==> src/rtl/stopwatch_pkg.sv <==
// Shared types and constants for the millisecond stopwatch.
// to_bcd2 turns an integer parameter into its two-digit BCD form.
package stopwatch_pkg;

    typedef enum logic {
        STOPPED = 1'b0,
        RUNNING = 1'b1
    } run_state_e;

    localparam int DIGIT_W = 4;
    localparam logic [DIGIT_W-1:0] DIGIT_MAX_9 = 4'd9;
    localparam logic [DIGIT_W-1:0] DIGIT_MAX_5 = 4'd5;

    function automatic logic [2*DIGIT_W-1:0] to_bcd2(input int unsigned v);
        return {DIGIT_W'(v / 10), DIGIT_W'(v % 10)};
    endfunction

endpackage

==> src/rtl/bcd_digit_counter.sv <==
// One BCD digit: wraps at max_val and emits a carry on that wrap.
// digit_nxt exposes the value the digit will take at the next edge.
module bcd_digit_counter
    import stopwatch_pkg::*;
(
    input  logic               clk,
    input  logic               rst_n,
    input  logic               clr,
    input  logic               inc,
    input  logic [DIGIT_W-1:0] max_val,
    output logic [DIGIT_W-1:0] digit,
    output logic [DIGIT_W-1:0] digit_nxt,
    output logic               carry
);

    logic at_max;

    assign at_max = (digit == max_val);
    assign carry  = inc & at_max & ~clr;

    always_comb begin
        digit_nxt = digit;
        if (clr)
            digit_nxt = '0;
        else if (inc)
            digit_nxt = at_max ? '0 : digit + 4'd1;
    end

    always_ff @(posedge clk or negedge rst_n) begin
        if (!rst_n)
            digit <= '0;
        else
            digit <= digit_nxt;
    end

endmodule

==> src/rtl/ms_stopwatch_counter.sv <==
// MM:SS.mmm BCD stopwatch driven by the millisecond tick, with run control,
// clear, and a lap mode that freezes the display while the count continues.
module ms_stopwatch_counter
    import stopwatch_pkg::*;
#(
    parameter bit TICK_IS_LEVEL = 1'b1,
    parameter int MAX_MIN       = 59
) (
    input  logic        clk,
    input  logic        rst_n,
    input  logic        ms_tick,
    input  logic        start,
    input  logic        stop,
    input  logic        clear,
    input  logic        lap,
    output logic [11:0] ms_bcd,
    output logic [7:0]  sec_bcd,
    output logic [7:0]  min_bcd,
    output logic        running,
    output logic        lap_active,
    output logic        overflow
);

    localparam logic [7:0] MAX_MIN_BCD = to_bcd2(MAX_MIN);

    run_state_e state, state_nxt;
    logic       tick_evt;
    logic       cnt_en;

    generate
        if (TICK_IS_LEVEL) begin : g_level
            logic tick_q;
            always_ff @(posedge clk or negedge rst_n) begin
                if (!rst_n)
                    tick_q <= 1'b0;
                else
                    tick_q <= ms_tick;
            end
            assign tick_evt = ms_tick & ~tick_q;
        end else begin : g_pulse
            assign tick_evt = ms_tick;
        end
    endgenerate

    always_ff @(posedge clk or negedge rst_n) begin
        if (!rst_n)
            state <= STOPPED;
        else
            state <= state_nxt;
    end

    // stop wins over a simultaneous start
    always_comb begin
        state_nxt = state;
        case (state)
            STOPPED: if (start && !stop) state_nxt = RUNNING;
            RUNNING: if (stop)           state_nxt = STOPPED;
            default:                     state_nxt = STOPPED;
        endcase
    end

    always_comb begin
        running = (state == RUNNING);
    end

    assign cnt_en = running & tick_evt & ~clear;

    logic [DIGIT_W-1:0] ms0, ms1, ms2, s0, s1, m0, m1;
    logic [DIGIT_W-1:0] ms0_n, ms1_n, ms2_n, s0_n, s1_n, m0_n, m1_n;
    logic c_ms0, c_ms1, c_ms2, c_s0, c_s1, c_m0, unused_c_m1;
    logic min_at_max, min_wrap, min_clr;

    // minutes wrap as a pair in one cycle instead of rippling per digit
    assign min_at_max = ({m1, m0} == MAX_MIN_BCD);
    assign min_wrap   = c_s1 & min_at_max;
    assign min_clr    = clear | min_wrap;

    bcd_digit_counter u_ms0 (.clk(clk), .rst_n(rst_n), .clr(clear), .inc(cnt_en),
        .max_val(DIGIT_MAX_9), .digit(ms0), .digit_nxt(ms0_n), .carry(c_ms0));
    bcd_digit_counter u_ms1 (.clk(clk), .rst_n(rst_n), .clr(clear), .inc(c_ms0),
        .max_val(DIGIT_MAX_9), .digit(ms1), .digit_nxt(ms1_n), .carry(c_ms1));
    bcd_digit_counter u_ms2 (.clk(clk), .rst_n(rst_n), .clr(clear), .inc(c_ms1),
        .max_val(DIGIT_MAX_9), .digit(ms2), .digit_nxt(ms2_n), .carry(c_ms2));
    bcd_digit_counter u_s0 (.clk(clk), .rst_n(rst_n), .clr(clear), .inc(c_ms2),
        .max_val(DIGIT_MAX_9), .digit(s0), .digit_nxt(s0_n), .carry(c_s0));
    bcd_digit_counter u_s1 (.clk(clk), .rst_n(rst_n), .clr(clear), .inc(c_s0),
        .max_val(DIGIT_MAX_5), .digit(s1), .digit_nxt(s1_n), .carry(c_s1));
    bcd_digit_counter u_m0 (.clk(clk), .rst_n(rst_n), .clr(min_clr), .inc(c_s1 & ~min_at_max),
        .max_val(DIGIT_MAX_9), .digit(m0), .digit_nxt(m0_n), .carry(c_m0));
    bcd_digit_counter u_m1 (.clk(clk), .rst_n(rst_n), .clr(min_clr), .inc(c_m0),
        .max_val(DIGIT_MAX_9), .digit(m1), .digit_nxt(m1_n), .carry(unused_c_m1));

    logic [27:0] live, live_nxt, disp, shown;

    assign live     = {m1, m0, s1, s0, ms2, ms1, ms0};
    assign live_nxt = {m1_n, m0_n, s1_n, s0_n, ms2_n, ms1_n, ms0_n};

    // lap capture takes the post-tick value so a same-cycle tick is included
    always_ff @(posedge clk or negedge rst_n) begin
        if (!rst_n) begin
            disp       <= '0;
            lap_active <= 1'b0;
            overflow   <= 1'b0;
        end else if (clear) begin
            disp       <= '0;
            lap_active <= 1'b0;
            overflow   <= 1'b0;
        end else begin
            if (min_wrap)
                overflow <= 1'b1;
            if (lap) begin
                if (!lap_active)
                    disp <= live_nxt;
                lap_active <= ~lap_active;
            end
        end
    end

    assign shown   = lap_active ? disp : live;
    assign min_bcd = shown[27:20];
    assign sec_bcd = shown[19:12];
    assign ms_bcd  = shown[11:0];

endmodule

==> config.mk <==
export PLATFORM = asap7
export DESIGN_NAME = ms_stopwatch_counter
export DESIGN_NICKNAME = d
export VERILOG_FILES = /design/src/rtl/stopwatch_pkg.sv /design/src/rtl/bcd_digit_counter.sv /design/src/rtl/ms_stopwatch_counter.sv
export SDC_FILE = /design/constraint.sdc
export NUM_CORES = 1
export LEC_CHECK = 0
export BUFFER_PORTS_ARGS = -buffer_cell BUFx2_ASAP7_75t_R
export CAP_MARGIN = 20
export CORE_AREA = 1.5 1.5 12.4 10.5
export CORNER = WC
export CTS_BUF_LIST = BUFx4_ASAP7_75t_R BUFx8_ASAP7_75t_R
export CTS_CLUSTER_DIAMETER = 30
export CTS_CLUSTER_SIZE = 10
export DETAILED_ROUTE_END_ITERATION = 10
export DIE_AREA = 0 0 13.9 12
export PLACE_DENSITY = 0.8
export SYNTH_ARGS = -nofsm -noshare
export SYNTH_HDL_FRONTEND = slang
export SYNTH_HIERARCHICAL = 1
export SYNTH_MINIMUM_KEEP_SIZE = 0
export SYNTH_SLANG_ARGS = --single-unit
==> constraint.sdc <==
# times in ps, capacitances in fF
create_clock -name clk -period 2870 [get_ports clk]
set_input_delay 574 -clock clk [delete_from_list [all_inputs] [get_ports clk]]
set_output_delay 574 -clock clk [all_outputs]
set_load 0.5 [all_outputs]
==> results.ini, run 1 <==
[worst_setup_path]
cp-start-kind=input port
r2r-start=running
rr_worst_depth=26
crit_path_end_kind=flop
crit_arrival_ps=2074
reg2reg_to=disp[26]
worstPathRequired_ps=2950
regToRegSetupSlack_ps=1335
cp_max_fo=13
worstSetupPathType=in -> reg

[detailed_routing]
drtAntennaViolNets=0
wirelength_m2_um=387
drt-total-wl_um=1040
drt_iter0_drc=56
top_layer=M5
vias_per_cell=6.61
wl_per_cell_um=1.83
dr_total_vias=3766
dr.pass1.iters=4
wl_m4_um=102
wl_m3_um=522
post-route-drc-count=0

[layout]
num-fill-cells=462
stdcell_count=570
drive_gt1_frac=0.318
final_cell_area_um2=63.9
fin_util=0.682
final_common_cell=INVx1
layout_common_cells=78 x INVx1, 74 x TIEHIx1, 60 x DFFASRHQNx1
nets=508
syn_to_final_growth_pct=15.1
antennaDiodeCount=0

[power]
p_per_area_nw_per_um2=440
ir_worst_vdd_v=0.000186
leakage_nw=672

[die]
start_util=0.592
die-area_um2=167
die_width_um=13.9
coreArea_um2=93.8
die_h_um=12
io_pins=38
row_count=32

[placement]
placed_area_um2=62.5
gp_congestion=0.537
io_buffers=37
dp_cells=554
dp_hpwl_um=761

[clock_network]
post_cts_resized=0
path_clk_slew_ps=30
cts.sinks=60
numCtsBuffers=9
clock_path_buffers=2
hold_buffers=0
postCtsSetupRepairBufs=0
clk_latency_ps=90
cts_tree=built
cts.htree.levels=3
cts-root-buf=BUFx4

[yosys]
syn_inst=382
synth_warnings=39
syn_area_per_cell_um2=0.145
synthesis.area_um2=55.6

[global_route]
grt_pass1_vias=3520
grt_max_degree=36
track_usage=0.0762
grt_pass1_wl_um=1680
overflow=0

[sta]
rsz0062_at_grt=false
fin_setup_tns_ps=0
fin_crit_sh=0.695
slew_violations=0
relSlewSlack=0.236
max_freq_mhz=502
finalSetupViolations=0
min_period_ps=1994
hold_viol_final=0
worst_pin_slew_ps=244
skew_ps=6.71

[run]
drv_cap=0

[min_path]
hold_path_depth=2
min_from=disp[25]
holdPathEnd=disp[25]
hp-class=reg -> reg

[run_status]
outcome=finished, final reports clean

[power breakdown]
group	switching, W	internal, W
Combinational	0.00000272	0.00000102
Sequential	0.0000000605	0.0000107
Clock	0.00000713	0.00000584
Total	0.00000991	0.0000176
[cell type report]
cell class	count	area, um^2	share of cell area
Clock buffer	11	1.12	0.0176
Multi-Input combinational cell	221	27.5	0.430
Sequential cell	60	22.7	0.356
Tie cell	88	3.85	0.0602
Inverter	80	3.54	0.0554
Tap cell	64	1.87	0.0292
Timing Repair Buffer	41	3.00	0.0470
Clock inverter	5	0.335	0.00525
[critical path, cell delays in order]
cell and delay (ps):
BUFx2 57, INVx3 29, AND4x1 79, INVx1 43
OR5x1 88, NOR2x1 50, INVx1 38, OR5x1 87
NOR2x1 51, INVx1 39, OR5x1 88, NOR2x1 52
INVx1 39, OR5x1 88, NOR2x1 51, INVx1 39
OR5x1 87, NOR2x1 38, INVx1 25, AOI21x1 45
INVx1 38, OR5x1 87, NOR2x1 51, INVx1 38
OR5x1 83, AND4x2 40, AO22x2 39
[per-stage QoR]
| stage | power (W) | hold WS, ps | worst slack, ps |
|---|---|---|---|
| 3_5_place_dp | 0.0000154 | 99.1 | 802 |
| 2_1_floorplan | 0.0000147 | 97.0 | 997 |
| 6_report | 0.0000281 | 99.3 | 876 |
| 4_1_cts | 0.0000282 | 99.0 | 894 |
| 5_1_grt | 0.0000291 | 102 | 825 |
| 3_3_place_gp | 0.0000154 | 98.7 | 854 |
[worst max-delay path by stage]
stage / depth (start not counted) / to / from
global route: 27 / disp[26] / clear
global placement: 27 / disp[27] / clear
floorplan: 26 / disp[25] / clear
finish: 27 / disp[26] / clear
detailed placement: 27 / disp[26] / clear
CTS: 27 / disp[26] / clear
[routing by layer]
metal	track usage	vias to the layer above
M1	-	1399
M2	0.179	2108
M3	0.150	222
M4	0.0209	37
M5	0.0227	0
M6	0	0
M7	0	-
[flip-flops by register name, indices dropped and copies added (netlist names)]
| name | count |
|---|---|
| disp | 28 |
| g_level.tick_q | 1 |
| lap_active | 1 |
| overflow | 1 |
| running | 1 |
| u_m0/digit | 4 |
| u_m1/digit | 4 |
| u_ms0/digit | 4 |
| u_ms1/digit | 4 |
| u_ms2/digit | 4 |
| u_s0/digit | 4 |
| u_s1/digit | 4 |
(Power assumes the default switching activity.)
==> run 2, diff against run 1 <==
--- a/config.mk
+++ b/config.mk
@@ -7,14 +7,14 @@
 export LEC_CHECK = 0
 export BUFFER_PORTS_ARGS = -buffer_cell BUFx2_ASAP7_75t_R
 export CAP_MARGIN = 20
-export CORE_AREA = 1.5 1.5 12.4 10.5
+export CORE_AREA = 1.5 1.5 12.8 10.8
 export CORNER = WC
 export CTS_BUF_LIST = BUFx4_ASAP7_75t_R BUFx8_ASAP7_75t_R
 export CTS_CLUSTER_DIAMETER = 30
 export CTS_CLUSTER_SIZE = 10
 export DETAILED_ROUTE_END_ITERATION = 10
-export DIE_AREA = 0 0 13.9 12
-export PLACE_DENSITY = 0.8
+export DIE_AREA = 0 0 14.3 12.3
+export PLACE_DENSITY = 0.79
 export SYNTH_ARGS = -nofsm -noshare
 export SYNTH_HDL_FRONTEND = slang
 export SYNTH_HIERARCHICAL = 1
==> constraint.sdc (replaced) <==
# times in ps, capacitances in fF
create_clock -name clk -period 1770 [get_ports clk]
set_input_delay 354 -clock clk [delete_from_list [all_inputs] [get_ports clk]]
set_output_delay 354 -clock clk [all_outputs]
set_load 0.5 [all_outputs]
==> run 2 against run 1 <==
Flip-flop and latch count unchanged. Clock skew down 0.59 ps. Sequential share of layout area decreased by 0.17 points. Highest routed layer unchanged.
==> results.ini, run 2 (synthesized netlist as in run 1, its figures left out) <==
[detailed_routing]
wl_m3_um=547  ; +4.8%
vias_per_cell=6.66  ; +0.87%
drt_iter0_drc=91  ; +63%
dr.pass1.iters=4  ; unchanged
drt-total-wl_um=1080  ; +4.1%
drtAntennaViolNets=0  ; unchanged
wl_m4_um=105  ; +2.9%
wl_per_cell_um=1.89  ; +3.2%
dr_total_vias=3832  ; +1.8%
wirelength_m2_um=398  ; +2.8%
post-route-drc-count=0  ; unchanged

[clock_network]
cts-root-buf=BUFx4
cts.sinks=60  ; unchanged
path_clk_slew_ps=30  ; about the same
clk_latency_ps=90  ; about the same
cts_tree=built
clock_path_buffers=2  ; unchanged
cts.htree.levels=3  ; unchanged
numCtsBuffers=9  ; unchanged

[die]
coreArea_um2=104  ; +10%
die-area_um2=176  ; +5.4%
die_width_um=14.3  ; +2.9%
die_h_um=12.3  ; +2.5%
row_count=34  ; +6.3%
io_pins=38  ; unchanged
start_util=0.536  ; -0.0562

[sta]
max_freq_mhz=585
finalSetupViolations=0  ; unchanged
fin_setup_tns_ps=0  ; unchanged
relSlewSlack=0.284  ; +0.0475
hold_ws_ps=99.7  ; +0.370 ps
hold_viol_final=0  ; unchanged
worst_pin_slew_ps=229  ; -15.2 ps
slew_violations=0  ; unchanged
rsz0062_at_grt=false
fin_crit_sh=0.966
skew_ps=6.12  ; -0.588 ps
min_period_ps=1710

[placement]
gp_congestion=0.531  ; -0.99%
dp_hpwl_um=787  ; +3.4%
placed_area_um2=62.7  ; +0.30%
io_buffers=37  ; unchanged

[worst_setup_path]
worstSetupPathType=in -> reg
cp-start-kind=input port
cp_common_cell=INVx1
crit_path_end_kind=flop
cp_max_fo=5  ; -8
slowest_stage=OR5x1
critPathMaxStageDelay_ps=96  ; +7 ps
worstPathRequired_ps=1850  ; -1100 ps
rr_worst_depth=26  ; unchanged
crit_arrival_ps=1790  ; -284 ps

[layout]
top_register=disp
syn_to_final_growth_pct=15.6
final_cell_area_um2=64.2  ; +0.48%
layout_common_cells=78 x INVx1, 74 x TIEHIx1, 60 x DFFASRHQNx1
drive_gt1_frac=0.321  ; +0.00332
regArea_um2=22.7  ; unchanged
largest_register_ffs=28  ; unchanged
nets=509  ; +0.20%
multi_input_area_um2=27.5  ; +0.21%
antennaDiodeCount=0  ; unchanged
num-fill-cells=585  ; +27%
final_common_cell=INVx1

[global_route]
overflow=0  ; unchanged
track_usage=0.0777  ; +0.00155
grt_pass1_wl_um=1790  ; +6.0%
grt_pass1_vias=3626  ; +3.0%
grt_max_degree=36  ; unchanged

[power]
p_seq_frac=0.381  ; -0.005
leakage_nw=675  ; +0.53%
ir_worst_vdd_v=0.000453  ; +140%
power.internal_w=0.0000291  ; +66%
share_comb_of_total_power=0.146  ; -0.006
clkPwrFrac=0.472  ; +0.010
p_switching_w=0.0000162  ; +64%
power.share.switching=0.353  ; +0.000490
power.total_w=0.0000460  ; +64%
p_per_area_nw_per_um2=716  ; +63%

[min_path]
hold_path_depth=2  ; unchanged
hp-class=reg -> reg

[run]
drv_cap=0  ; unchanged

[run_status]
outcome=finished, final reports clean

[run 2: cell types whose count changed in the layout (fill, tap and decap cells not counted)]
cell    before  now
NOR2x1      13   12
INVx2        3    4
NOR2x2       0    1
BUFx2       40   41
BUFx8        0    1
BUFx4       11   10
INVx3        4    3
[run 2: cell type report]
class                           count  share of cell area
Tap cell                           68              0.0309
Tie cell                           88              0.0599
Sequential cell                    60               0.354
Clock inverter                      5             0.00499
Clock buffer                       11              0.0186
Inverter                           80              0.0552
Timing Repair Buffer               42              0.0479
Multi-Input combinational cell    221               0.429
[run 2: critical path: cells and delay by family]
family	cells	cell delay (ps)
compound gates	2	85
buf+inv	10	340
simple gates	15	1004
[run 2: layer usage]
layer  GRT usage  up-vias  part of all wire
M3         0.161      231              0.50
M4        0.0283       33             0.097
M6             0        0                 0
M5        0.0189        0             0.030
M1             -     1399                 -
M7             0        -                 0
M2         0.170     2169              0.37
[run 2: stage by stage]
step            util  std cells  setup slack [ps]
2_1_floorplan      -        461               117
3_3_place_gp   0.605        559              20.5
3_5_place_dp   0.605        559             -27.9
4_1_cts        0.619        575              64.4
5_1_grt        0.620        575              14.0
6_report       0.620        575              59.8
[run 2: worst paths after layout]
| path | startpoint | end | slack, ps |
|---|---|---|---|
| hold / removal | disp[24] | disp[24] | 100 |
| min in group asynchronous | rst_n | disp[16] | 274 |
| setup reg to reg | running | disp[26] | 250 |
| hold reg to reg | disp[24] | disp[24] | 100 |
| max in group asynchronous | rst_n | u_ms0/digit[3] | 1314 |
| setup / recovery | clear | disp[26] | 60 |
[run 2: power by group through the flow]
stage	Combinational, W	Clock (W)	Sequential (W)
final	0.00000673	0.0000217	0.0000176
after global routing	0.00000714	0.0000230	0.0000175
after CTS	0.00000667	0.0000219	0.0000176
after detailed placement	0.00000664	0	0.0000181
after global placement	0.00000657	0	0.0000180
after floorplan	0.00000539	0	0.0000181
[run 2: timing repair]
action / CTS / global route
resized for setup: 0 / 1
setup buffers: 0 / 0
hold buffers: 0 / 0
endpoints found under the setup margin: 0 / 2
==> run 3, diff against run 2 <==
--- a/config.mk
+++ b/config.mk
@@ -7,14 +7,14 @@
 export LEC_CHECK = 0
 export BUFFER_PORTS_ARGS = -buffer_cell BUFx2_ASAP7_75t_R
 export CAP_MARGIN = 20
-export CORE_AREA = 1.5 1.5 12.8 10.8
+export CORE_AREA = 1.5 1.5 12.4 10.5
 export CORNER = WC
 export CTS_BUF_LIST = BUFx4_ASAP7_75t_R BUFx8_ASAP7_75t_R
 export CTS_CLUSTER_DIAMETER = 30
 export CTS_CLUSTER_SIZE = 10
 export DETAILED_ROUTE_END_ITERATION = 10
-export DIE_AREA = 0 0 14.3 12.3
-export PLACE_DENSITY = 0.79
+export DIE_AREA = 0 0 13.9 12
+export PLACE_DENSITY = 0.8
 export SYNTH_ARGS = -nofsm -noshare
 export SYNTH_HDL_FRONTEND = slang
 export SYNTH_HIERARCHICAL = 1
==> constraint.sdc (replaced) <==
# times in ps, capacitances in fF
create_clock -name clk -period 1650 [get_ports clk]
set_input_delay 330 -clock clk [delete_from_list [all_inputs] [get_ports clk]]
set_output_delay 330 -clock clk [all_outputs]
set_load 0.5 [all_outputs]
==> run 3 against run 2 <==
Die area fell by 5.2%. Critical path depth did not move. Clock-buffer cell count fell by 1. Via count did not move. Worst setup slack improved by 8.1 ps. Critical path type unchanged.
==> results.ini, run 3 (synthesized netlist as in run 1, its figures left out) <==
[sta]
min_period_ps=1582
slew_violations=0  ; unchanged
fin_crit_sh=0.959
relSlewSlack=0.254  ; -0.0299
max_freq_mhz=632
skew_ps=6.79  ; +0.671 ps
hold_viol_final=0  ; unchanged
worst_pin_slew_ps=239  ; +9.56 ps
hold_ws_ps=99.9  ; +0.193 ps
finalSetupViolations=0  ; unchanged
rsz0062_at_grt=false

[worst_setup_path]
worstPathRequired_ps=1730  ; -120 ps
rr_worst_depth=26  ; unchanged
regToRegSetupSlack_ps=235  ; -15 ps
cp-start-kind=input port
worstSetupPathType=in -> reg
crit_arrival_ps=1662  ; -128 ps
cp_max_fo=5  ; unchanged
crit_path_end_kind=flop

[layout]
drive_gt1_frac=0.322  ; +0.000701
antennaDiodeCount=0  ; unchanged
num-fill-cells=496  ; -15%
syn_to_final_growth_pct=15.8
nets=512  ; +0.59%
final_common_cell=INVx1
fin_util=0.686  ; +0.0658
layout_common_cells=78 x INVx1, 74 x TIEHIx1, 60 x DFFASRHQNx1
largest_register_ffs=28  ; unchanged
top_register=disp

[die]
io_pins=38  ; unchanged
die_h_um=12  ; -2.4%
coreArea_um2=93.8  ; -9.5%
row_count=32  ; -5.9%
start_util=0.592  ; +0.0562
die-area_um2=167  ; -5.2%
die_width_um=13.9  ; -2.8%

[clock_network]
numCtsBuffers=9  ; unchanged
clock_path_buffers=2  ; unchanged
cts.htree.levels=3  ; unchanged
path_clk_slew_ps=31  ; about the same
postCtsSetupRepairBufs=0  ; unchanged
cts.sinks=60  ; unchanged
hold_buffers=0  ; unchanged
clk_latency_ps=90  ; about the same
post_cts_resized=0  ; unchanged
cts-root-buf=BUFx4
cts_tree=built

[detailed_routing]
vias_per_cell=6.69  ; +0.35%
wl_per_cell_um=1.85  ; -2.0%
post-route-drc-count=0  ; unchanged
dr_total_vias=3832  ; unchanged
dr.pass1.iters=3  ; -1
drtAntennaViolNets=0  ; unchanged
drt-total-wl_um=1060  ; -2.3%
drt_iter0_drc=66  ; -27%

[run_status]
outcome=finished, final reports clean

[placement]
io_buffers=37  ; unchanged
dp_hpwl_um=777  ; -1.3%
gp_congestion=0.528  ; -0.66%

[global_route]
grt_pass1_wl_um=1730  ; -3.0%
grt_pass1_vias=3547  ; -2.2%
overflow=0  ; unchanged
grt_max_degree=37  ; +2.8%
track_usage=0.0787  ; +0.000995

[power]
ir_worst_vdd_v=0.000444  ; -1.9%
p_per_area_nw_per_um2=777  ; +8.5%
leakage_nw=682  ; +0.99%

[min_path]
hp-class=reg -> reg
hold_path_depth=2  ; unchanged

[run]
drv_cap=0  ; unchanged

-- run 3: metal layers --
layer / global-route usage / wire length [um] / share of wire
M7: 0 / 0 / 0
M6: 0 / 0 / 0
M5: 0.0218 / 30 / 0.028
M4: 0.0230 / 126 / 0.12
M3: 0.155 / 527 / 0.50
M2: 0.186 / 375 / 0.35
-- run 3: metrics by stage --
step	cell area (um^2)	instances	setup TNS [ps]	total power [W]	worst slack [ps]
4_1_cts	64.3	573	0	0.0000500	82.3
6_report	64.3	573	0	0.0000500	67.9
3_5_place_dp	62.8	558	-33.3	0.0000265	-8.54
2_1_floorplan	59.0	461	0	0.0000251	21.5
5_1_grt	64.3	573	0	0.0000516	22.7
3_3_place_gp	62.8	558	0	0.0000264	29.5
-- run 3: final timing paths --
check,to,from
hold / removal,disp[22],disp[22]
setup reg to reg,disp[27],running
max in group asynchronous,disp[12],rst_n
setup / recovery,disp[27],clear
min in group asynchronous,u_ms0/digit[3],rst_n
hold reg to reg,disp[22],disp[22]
-- run 3: power breakdown --
group	internal, W	switching (W)	total, W
Combinational	0.00000181	0.00000479	0.00000715
Clock	0.0000105	0.0000135	0.0000241
Sequential	0.0000186	0.0000000767	0.0000188
Total	0.0000309	0.0000184	0.0000500
-- run 3: layout make-up --
cell class	instances	area (um^2)	share of cell area
tie	88	3.85	0.0599
inverter	80	3.54	0.0551
multi-input combinational	221	27.5	0.427
clock inverter	5	0.452	0.00703
timing repair buffer	45	3.30	0.0512
tap	64	1.87	0.0290
sequential	60	22.7	0.354
clock buffer	10	1.09	0.0170
-- run 3: worst max-delay path, stage by stage --
cell	delay, ps
BUFx2	31
INVx3	18
AND4x1	52
INVx1	26
OR5x1	86
NOR2x1	28
INVx1	28
OR5x1	85
NOR2x1	27
INVx1	27
OR5x1	85
NOR2x1	51
INVx1	40
OR5x1	87
NOR2x1	51
INVx1	38
OR5x1	87
NOR2x1	38
INVx1	25
AOI21x1	45
INVx1	37
OR5x1	87
NOR2x1	51
INVx1	39
OR5x1	79
AND4x2	38
AO22x2	39
